File: config.mk
export PLATFORM = ihp-sg13g2
export DESIGN_NAME = serial_subtractor
export DESIGN_NICKNAME = d
export VERILOG_FILES = /design/src/rtl/serial_subtractor.sv
export SDC_FILE = /design/constraint.sdc
export NUM_CORES = 1
export LEC_CHECK = 0
export ABC_AREA = 1
export BUFFER_PORTS_ARGS = -buffer_cell sg13g2_buf_2
export CAP_MARGIN = 15
export CELL_PAD_IN_SITES_DETAIL_PLACEMENT = 1
export CELL_PAD_IN_SITES_GLOBAL_PLACEMENT = 1
export CORE_MARGIN = 24
export CORE_UTILIZATION = 30
export CTS_BUF_LIST = sg13g2_buf_8
export CTS_CLUSTER_SIZE = 4
export DETAILED_ROUTE_END_ITERATION = 6
export PLACE_DENSITY = 0.6
export SKIP_CTS_REPAIR_TIMING = 1
export SYNTH_ARGS = -nofsm -noshare
export SYNTH_HDL_FRONTEND = slang
export SYNTH_SLANG_ARGS = --single-unit
File: constraint.sdc
create_clock -name clk -period 0.9 [get_ports clk]
set_input_delay 0.045 -clock clk [delete_from_list [all_inputs] [get_ports clk]]
set_output_delay 0.045 -clock clk [all_outputs]
set_load 0.05 [all_outputs]
File: src/rtl/serial_subtractor.sv
// Bit-serial subtractor: computes (minuend - subtrahend - inborrow) mod 2^WIDTH
// one bit per clock, LSB first, through a single 1-bit full-subtractor stage.
// Handshake: start is accepted only when busy=0 (IDLE); while busy=1 start is
// ignored. done pulses for one cycle when diff/outborrow carry a new result,
// and diff/outborrow hold that result until the next operation completes.
module serial_subtractor #(
  parameter int WIDTH = 8
) (
  input  logic             clk,
  input  logic             rst,
  input  logic             start,
  input  logic [WIDTH-1:0] minuend,
  input  logic [WIDTH-1:0] subtrahend,
  input  logic             inborrow,
  output logic             busy,
  output logic             done,
  output logic [WIDTH-1:0] diff,
  output logic             outborrow,
  output logic [1:0]       dbg_state
);

  // Counter sized to hold 0..WIDTH so it never wraps inside an operation.
  localparam int CW = $clog2(WIDTH + 1);
  localparam logic [CW-1:0] LAST = CW'(WIDTH - 1);

  typedef enum logic [1:0] {
    IDLE  = 2'd0,
    SHIFT = 2'd1,
    DONE  = 2'd2
  } state_t;

  state_t          state;
  logic [WIDTH-1:0] a_sr;
  logic [WIDTH-1:0] b_sr;
  logic [WIDTH-1:0] r_sr;
  logic             br;
  logic [CW-1:0]    cnt;

  logic             d;
  logic             br_next;
  logic [WIDTH-1:0] r_next;
  logic             last_bit;

  assign dbg_state = state;

  // Full-subtractor stage and the next value of the result shift register.
  always_comb begin
    d        = a_sr[0] ^ b_sr[0] ^ br;
    br_next  = (~a_sr[0] & b_sr[0]) | (~(a_sr[0] ^ b_sr[0]) & br);
    r_next   = r_sr >> 1;
    r_next[WIDTH-1] = d;
    last_bit = (cnt == LAST);
  end

  // Control FSM with registered busy/done and the result capture.
  always_ff @(posedge clk) begin
    if (rst) begin
      state     <= IDLE;
      a_sr      <= '0;
      b_sr      <= '0;
      r_sr      <= '0;
      br        <= 1'b0;
      cnt       <= '0;
      busy      <= 1'b0;
      done      <= 1'b0;
      diff      <= '0;
      outborrow <= 1'b0;
    end else begin
      case (state)
        IDLE: begin
          done <= 1'b0;
          if (start) begin
            a_sr  <= minuend;
            b_sr  <= subtrahend;
            r_sr  <= '0;
            br    <= inborrow;
            cnt   <= '0;
            busy  <= 1'b1;
            state <= SHIFT;
          end
        end
        SHIFT: begin
          a_sr <= a_sr >> 1;
          b_sr <= b_sr >> 1;
          r_sr <= r_next;
          br   <= br_next;
          cnt  <= cnt + CW'(1);
          if (last_bit) begin
            // The final bit is folded in here so diff is complete on entry to DONE.
            diff      <= r_next;
            outborrow <= br_next;
            done      <= 1'b1;
            state     <= DONE;
          end
        end
        DONE: begin
          done  <= 1'b0;
          busy  <= 1'b0;
          state <= IDLE;
        end
        default: begin
          done  <= 1'b0;
          busy  <= 1'b0;
          state <= IDLE;
        end
      endcase
    end
  end

endmodule

==> flow_summary.yaml, run 1 <==
drt:
  drcViolationCount: 0
  drt_wl_total_mm: 7.43
  ant_nets: 0
  drtIter0Drc: 71
  wl_per_cell_um: 21.5
  dr_total_vias: 1658
  viasPerCell: 4.79
  dr.pass1.iters: 4
sta:
  fin_ws_ns: -0.0206
  worst_pin_slew_ns: 0.210
  slew_violations: 0
  hold_ws_ns: 0.0393
  max_freq_mhz: 1090
  skew_ns: 0.00228
  slew_headroom_pct: 91.6
  min_period_ns: 0.921
  rsz0062_at_grt: "yes"
  finalCritPeriodShare_pct: 102
  drv_fanout: 0
  setup_viol: 5
  finalHoldViolations: 0
die:
  nWellTaps: 0
  fp.dieW_um: 156
  ios: 33
  core_um2: 11400
  dieArea_um2: 24500
  num_rows: 28
  die_h_um: 156
  initial_core_util_pct: 30.9
synth:
  yosysUniqueCellTypes: 21
  syn_inst: 228
  yosysWarnings: 1
  syn_avg_cell_area_um2: 15.5
  synth-seq-area-share_pct: 56.9
  syn_area_um2: 3530
  ys_ff_latch: 41
clocking:
  clk_latency_ns: 0.17
  cts_tree: "done"
  clk_pin_slew_ns: 0.03
  clock_sinks: 41
  clockBufferDepth: 2
  cts_made_buffers: 9
  htreeDepth: 3
  root_buffer: "buf_8"
global_route:
  antenna_found_initial: 0
  gr-total-overflow: 0
  grt_pass1_vias: 1815
  grt_pass1_wl_mm: 11.2
  grt_max_degree: 9
  grtUsageTotal_pct: 4.13
final_layout:
  layout_common_cells: "tiehi, buf_2, dfrbpq_1"
  fin_nets: 361
  area_growth_pct: 41.0
  design_area_um2: 4980
  drive_above_1_share_pct: 32.7
  antenna_cells: 0
  layout_commonest_cell: "tiehi"
  finish.utilization_pct: 43.5
place:
  io_buffers: 32
  dp_slack_ns: -0.0362
  gp_congestion: 0.498
  dpl_cell_area_um2: 4260
  hpwl_mm: 5.50
critical_path:
  critPathRequiredTime_ns: 0.96
  r2r_cells: 8
  worstSetupPathType: "reg -> reg"
  critPathLaunchType: "flip-flop"
  cp.arrival_ns: 0.98
  crit_fanout: 4
  end_kind: "flip-flop"
job:
  maxCapViolations: 0
power:
  powerDensity_nw_per_um2: 889
  cellLeakagePower_nw: 397
  total_power_w: 0.00442
  vdd_drop_max_v: 0.0148
run_status:
  violations: "negative setup slack"
  status: "finished, violations left"
worst_hold_path:
  worstHoldPathCells: 3
  hold_path_class: "in -> reg"
worst max-delay path, cell delays in order, from the launching register on:
cell	delay, ns
dfrbpq_2	0.20
o21ai_1	0.10
buf_2	0.11
buf_1	0.08
nand2_2	0.08
buf_2	0.11
nand2_2	0.04
nand2_2	0.05
nand2_1	0.04
flip-flops by register name, summed over array words and instances (netlist names):
| register | flops |
|---|---|
| a_sr | 8 |
| br | 1 |
| diff | 8 |
| dbg_state | 2 |
| cnt | 4 |
| r_sr | 7 |
| done | 1 |
| outborrow | 1 |
| busy | 1 |
| b_sr | 8 |
power breakdown:
group          switching, W  total (W)  internal [W]
combinational      0.000284   0.000537      0.000253
clock              0.000506    0.00126      0.000758
sequential        0.0000271    0.00262       0.00260
metrics by stage:
stage,setup TNS [ns],std cells
3_5_place_dp,-0.383,315
2_1_floorplan,-0.156,268
5_1_grt,-1.52,346
6_report,-0.0374,346
3_3_place_gp,-0.499,315
4_1_cts,-0.604,331
cell usage after synthesis:
| cell type | n | area share, % |
|---|---|---|
| nand2_1 | 44 | 9.1 |
| dfrbpq_1 | 41 | 57 |
| nor2_1 | 31 | 6.4 |
| inv_1 | 28 | 4.3 |
| a21oi_1 | 20 | 5.1 |
| o21ai_1 | 19 | 4.9 |
| nand3_1 | 13 | 3.3 |
| a22oi_1 | 7 | 2.2 |
| buf_2 | 5 | 1.3 |
| buf_4 | 3 | 1.2 |
| nor2_2 | 3 | 0.93 |
| inv_2 | 2 | 0.41 |
| nand2_2 | 2 | 0.62 |
| nand2b_1 | 2 | 0.51 |
| xnor2_1 | 2 | 0.82 |
| a21o_1 | 1 | 0.36 |
| buf_1 | 1 | 0.21 |
| buf_8 | 1 | 0.67 |
| nor2b_1 | 1 | 0.26 |
| nor3_1 | 1 | 0.26 |
| tiehi | 1 | 0.21 |
layer usage:
metal	routed length (um)	vias to the layer above	GRT usage, %	share of wire (%)
Metal2	4500	705	11.0	61
Metal3	2900	6	6.10	39
Metal4	29	0	0	0.39
Metal5	0	-	0	0
Metal1	-	947	-	-
logic make-up (layout without fill, tap and decap cells):
kind of cell	after synthesis	count (layout)	synth area share, %
compound gates	47	47	12.5
xor+xnor	2	2	0.823
buf+inv	40	118	8.13
flops	41	41	56.9
other cells	1	41	0.206
simple gates	97	97	21.3
worst paths after layout:
kind	startpoint	end	slack, ns
worst min-delay path	minuend[7]	a_sr[7]	0.04
worst max-delay path	dbg_state[0]	cnt[3]	-0.02
worst max register to register	dbg_state[0]	cnt[3]	-0.02
worst min register to register	diff[4]	diff[4]	0.29
cell type report:
cell class	count	area, um2
flip-flops and latches	41	2010
repair buffers	72	855
clock inverters	7	38.1
fillers	830	6460
inverters	30	171
tie cells	41	298
clock buffers	9	212
multi-input cells	146	1390
Power figures use the tool's default switching activity.
==> run 2: changes to the inputs <==
ABC_AREA = default   (was 1)
CELL_PAD_IN_SITES_DETAIL_PLACEMENT = default   (was 1)
CELL_PAD_IN_SITES_GLOBAL_PLACEMENT = default   (was 1)
PLACE_DENSITY = 0.52   (was 0.6)
clock period = 0.8 ns   (was 0.9 ns; I/O delays follow)
==> run 2 against run 1 <==
  * The flow still finishes with violations (negative setup slack)
  * Worst setup slack worse by 0.11 ns
  * Synthesized cell count is 20% lower
  * Non-clock buffer count down 9
  * Register-to-register slack worse by 0.11 ns
  * Largest power group unchanged
  * Wire length is 12% lower
  * Clock power is 13% higher
  * First-iteration DRC count down 42%
==> flow_summary.yaml, run 2 <==
global_route:
  gr-total-overflow: 0
  grt_pass1_vias: 1555
  grt_pass1_wl_mm: 9.83
  grt_max_degree: 9
  grtUsageTotal_pct: 3.79
  antenna_found_initial: 0
final_layout:
  area_growth_pct: 38.2
  fillers: 670
  fin_nets: 307
  drive_above_1_share_pct: 33.6
  top_regs: "a_sr x8, b_sr x8, diff x8"
  ff_latch_area_um2: 2010
  multiInputGateArea_um2: 1330
  design_area_um2: 4720
  layout_common_cells: "tiehi, dfrbpq_1, buf_2"
  layout_commonest_cell: "tiehi"
  final_cells: 292
  antenna_cells: 0
die:
  dieArea_um2: 23900
  core_um2: 10900
  initial_core_util_pct: 31.4
  nWellTaps: 0
  num_rows: 27
  ios: 33
  fp.dieW_um: 155
  die_h_um: 155
synth:
  synth_top_area_share_pct: 58.8
  syn_inst: 182
  yosysUniqueCellTypes: 24
  syn_area_um2: 3420
  yosysTopAreaCell: "dfrbpq_1"
  syn_avg_cell_area_um2: 18.8
  post-synth-top-count-cell: "dfrbpq_1"
  synth-seq-area-share_pct: 58.8
  synth_area_leaders: "dfrbpq_1, mux2_1, a22oi_1"
  synth_top_flop_cell: "dfrbpq_1"
  ys_ff_latch: 41
  synth_commonest_cells: "dfrbpq_1, a22oi_1, inv_1"
  yosysWarnings: 1
critical_path:
  crit_start: "dbg_state[1]"
  slowest_delay_ns: 0.20
  slowest_stage: "or3_2"
  cp.arrival_ns: 0.98
  critPathRequiredTime_ns: 0.85
  end_kind: "flip-flop"
  path_cells: "nand2b_2 > buf_1 > or3_2 > buf_8 > nand2_1 > a21oi_2"
  worstSetupPathType: "reg -> reg"
  critPathLaunchType: "flip-flop"
  reg2reg_from: "dbg_state[1]"
  crit_fanout: 8
drt:
  dr_total_vias: 1440
  dr.pass1.iters: 4
  wl_per_cell_um: 22.4
  ant_nets: 0
  drcViolationCount: 0
  drtIter0Drc: 41
  viasPerCell: 4.93
  drt_wl_total_mm: 6.55
worst_hold_path:
  hold_path_class: "in -> reg"
  hold_start: "minuend[7]"
job:
  maxCapViolations: 0
clocking:
  clk_latency_ns: 0.17
  clockBufferDepth: 2
  clk_pin_slew_ns: 0.03
  cts_made_buffers: 9
  htreeDepth: 3
  clock_sinks: 41
  root_buffer: "buf_8"
  cts_tree: "done"
place:
  dpl_cell_area_um2: 4260
  io_buffers: 32
  dp_cells: 272
  hpwl_mm: 4.82
  gp_congestion: 0.487
sta:
  worst_pin_slew_ns: 0.168
  min_period_ns: 0.929
  finalHoldViolations: 0
  max_freq_mhz: 1080
  finalCritPeriodShare_pct: 116
  rsz0062_at_grt: "yes"
  fin_ws_ns: -0.129
  drv_fanout: 0
  setup_viol: 36
  slew_violations: 0
  skew_ns: 0.00249
  slew_headroom_pct: 93.3
power:
  total_power_w: 0.00466
  powerDensity_nw_per_um2: 987
  vdd_drop_max_v: 0.00768
  cellLeakagePower_nw: 412
run_status:
  violations: "negative setup slack"
  status: "finished, violations left"
==> run 2: changes by cell type after synthesis, moves of 9 or more <==
| cell | previous run | this run |
|---|---|---|
| nand2_1 | 44 | 18 |
| nor2_1 | 31 | 12 |
| o21ai_1 | 19 | 2 |
| mux2_1 | 0 | 15 |
| a22oi_1 | 7 | 21 |
| nand3_1 | 13 | 1 |
| and2_1 | 0 | 9 |
| inv_1 | 28 | 19 |
==> run 2: cells by family (layout without fill, tap and decap cells) <==
group / Yosys count / after routing / synth area share [%]
XOR/XNOR: 2 / 2 / 0.850
AND/OR/NAND/NOR: 51 / 51 / 12.7
AO/OA/AOI/OAI: 43 / 43 / 13.2
flip-flops: 41 / 41 / 58.8
other: 1 / 41 / 0.212
buffers and inverters: 28 / 98 / 5.74
multiplexers: 16 / 16 / 8.55
==> run 2: stage by stage <==
stage               worst slack [ns]  hold WS, ns  utilization (%)  setup TNS (ns)
global route                  -0.190       0.0522             43.4           -4.99
detailed placement            -0.171        0.235             39.2           -4.14
global placement              -0.184        0.232             39.2           -4.33
CTS                           -0.193       0.0462             41.5           -4.79
floorplan                     -0.164        0.154                -           -3.81
finish                        -0.129       0.0581             43.4           -2.82
==> run 2: area by class of cell <==
| class | count | area share [%] |
|---|---|---|
| Inverter | 19 | 2.34 |
| Tie cell | 41 | 6.30 |
| Multi-Input combinational cell | 112 | 28.2 |
| Clock inverter | 7 | 0.807 |
| Clock buffer | 9 | 4.50 |
| Sequential cell | 41 | 42.6 |
| Timing Repair Buffer | 63 | 15.2 |
==> run 2: where the power goes <==
part | switching (W) | internal, W
Sequential | 0.0000279 | 0.00287
Clock | 0.000565 | 0.000853
Combinational | 0.000168 | 0.000181
==> run 2: critical path: cells and delay by family, from the launching register on <==
| kind | cells | cell delay, ns |
|---|---|---|
| flip-flops | 1 | 0.18 |
| AO/OA/AOI/OAI | 1 | 0.05 |
| buffers and inverters | 2 | 0.19 |
| AND/OR/NAND/NOR | 3 | 0.38 |
==> run 2: final timing paths <==
check | to | cells after the start | slack, ns
max | diff[1] | 6 | -0.13
max reg2reg | diff[1] | 6 | -0.13
min reg2reg | busy | 2 | 0.29
min | a_sr[7] | 3 | 0.06
==> run 2: per-layer routing <==
layer   wire, um  global-route usage [%]
Metal2      3850                    9.83
Metal3      2690                    5.78
Metal4        14                       0
Metal5         0                       0
==> run 3: changes to the inputs <==
ABC_AREA = 1   (was default)
CTS_CLUSTER_DIAMETER = 120   (was default)
==> run 3 against run 2 <==
  * The flow still finishes with violations (negative setup slack)
  * Total power is 7.5% higher
  * Via count up 16%
  * Core utilization is 2.0 points higher
  * Non-clock buffer count rose by 15
  * Global-route usage is 0.13 points higher
  * Sequential cell count is the same
  * Sequential share of layout area shrank 3.9 points
  * Critical path depth up 2
  * Worst setup slack improved by 0.0084 ns
  * Clock skew about the same
  * Register-to-register slack about the same
  * Die area up 2.2%
  * Largest power group unchanged
==> flow_summary.yaml, run 3 (same netlist as run 1, synthesis figures left out) <==
run_status:
  status: "finished, violations left"
  violations: "negative setup slack"
power:
  power_frac_clock_pct: 28.1
  powerDensity_nw_per_um2: 965
  power.internal_w: 0.00409
  p_comb_share_pct: 13.0
  seqPwrFrac_pct: 58.9
  vdd_drop_max_v: 0.00669
  cellLeakagePower_nw: 416
  switching_power_w: 0.000922
  swShare_pct: 18.4
drt:
  ant_nets: 0
  drt_wl_total_mm: 6.67
  drcViolationCount: 0
  dr.pass1.iters: 4
  viasPerCell: 4.76
  wl_per_cell_um: 18.9
  dr_total_vias: 1674
  drtIter0Drc: 81
clocking:
  root_buffer: "buf_8"
  cts_tree: "done"
  clk_latency_ns: 0.17
  clk_pin_slew_ns: 0.03
  clockBufferDepth: 2
  cts_made_buffers: 9
  htreeDepth: 3
  clock_sinks: 41
job:
  maxCapViolations: 0
place:
  hpwl_mm: 5.17
  gp_congestion: 0.494
  dp_slack_ns: -0.133
  io_buffers: 32
sta:
  finalCritPeriodShare_pct: 115
  setup_viol: 40
  max_freq_mhz: 1090
  drv_fanout: 0
  min_period_ns: 0.920
  worst_pin_slew_ns: 0.211
  fin_ws_ns: -0.120
  slew_headroom_pct: 91.6
  slew_violations: 0
  hold_ws_ns: 0.0409
  tns_ns: -2.99
  finalHoldViolations: 0
  skew_ns: 0.00250
  rsz0062_at_grt: "yes"
worst_hold_path:
  hold_path_class: "in -> reg"
die:
  initial_core_util_pct: 30.9
  num_rows: 28
  dieArea_um2: 24500
  core_um2: 11400
  fp.dieW_um: 156
  ios: 33
  nWellTaps: 0
  die_h_um: 156
global_route:
  antenna_found_initial: 0
  gr-total-overflow: 0
  grtUsageTotal_pct: 3.92
  grt_pass1_wl_mm: 10.5
  grt_pass1_vias: 1751
  grt_max_degree: 9
final_layout:
  top_regs: "a_sr x8, b_sr x8, diff x8"
  drive_above_1_share_pct: 36.6
  antenna_cells: 0
  area_growth_pct: 47.2
  fin_nets: 367
  layout_commonest_cell: "tiehi"
  layout_common_cells: "tiehi, dfrbpq_1, buf_2"
critical_path:
  worstSetupPathType: "reg -> reg"
  critPathLaunchType: "flip-flop"
  critPathRequiredTime_ns: 0.85
  end_kind: "flip-flop"
  crit_fanout: 7
  cp.arrival_ns: 0.97
-- run 3: changes by cell type in the layout (fill, tap and decap cells not counted), sizes merged, moves of 2 or more --
cell	before	now
mux2	16	0
a22oi	21	7
nor2	13	34
a21o	6	1
buf	72	87
a21oi	14	20
nand2	18	46
or2	2	0
nand3	1	13
o21ai	2	19
inv	26	37
and2	9	0
-- run 3: metrics by stage --
step | power (W) | utilization (%) | std cells | area, um2
2_1_floorplan | 0.00331 | - | 268 | 3970
3_3_place_gp | 0.00344 | 38.8 | 328 | 4440
3_5_place_dp | 0.00345 | 38.8 | 328 | 4440
4_1_cts | 0.00488 | 41.0 | 344 | 4690
5_1_grt | 0.00523 | 45.4 | 352 | 5190
6_report | 0.00501 | 45.4 | 352 | 5190
-- run 3: worst max-delay path: stages, from the launching register on --
cell      delay, ns
dfrbpq_2       0.20
inv_2          0.04
nor2_2         0.12
buf_1          0.11
nand2_2        0.07
nor2_2         0.08
buf_8          0.09
inv_2          0.04
a21oi_2        0.05
-- run 3: cell type report --
cell class | count | area (um2)
fillers | 730 | 6240
tie cells | 41 | 298
clock buffers | 9 | 212
repair buffers | 78 | 989
multi-input cells | 146 | 1460
inverters | 30 | 185
clock inverters | 7 | 38.1
flip-flops and latches | 41 | 2010
-- run 3: metal layers --
layer,wire (um),global-route usage (%),vias to the layer above
Metal3,2780,6.28,21
Metal1,-,-,963
Metal4,132,0,0
Metal2,3760,9.79,690
Metal5,0,0,-
-- run 3: worst paths after layout --
kind                      from      end  slack (ns)  cells past startpoint
setup / recovery  dbg_state[0]  diff[0]       -0.12                      8
hold reg to reg        diff[5]  diff[5]        0.29                      2
hold / removal      minuend[7]  a_sr[7]        0.04                      3
setup reg to reg  dbg_state[0]  diff[0]       -0.12                      8
-- run 3: power by group through the flow --
stage / clock (W) / sequential [W] / combinational (W)
after floorplan: 0 / 0.00299 / 0.000324
after global placement: 0 / 0.00297 / 0.000471
after detailed placement: 0 / 0.00297 / 0.000473
after CTS: 0.00145 / 0.00295 / 0.000475
after global routing: 0.00155 / 0.00296 / 0.000722
final: 0.00141 / 0.00295 / 0.000651
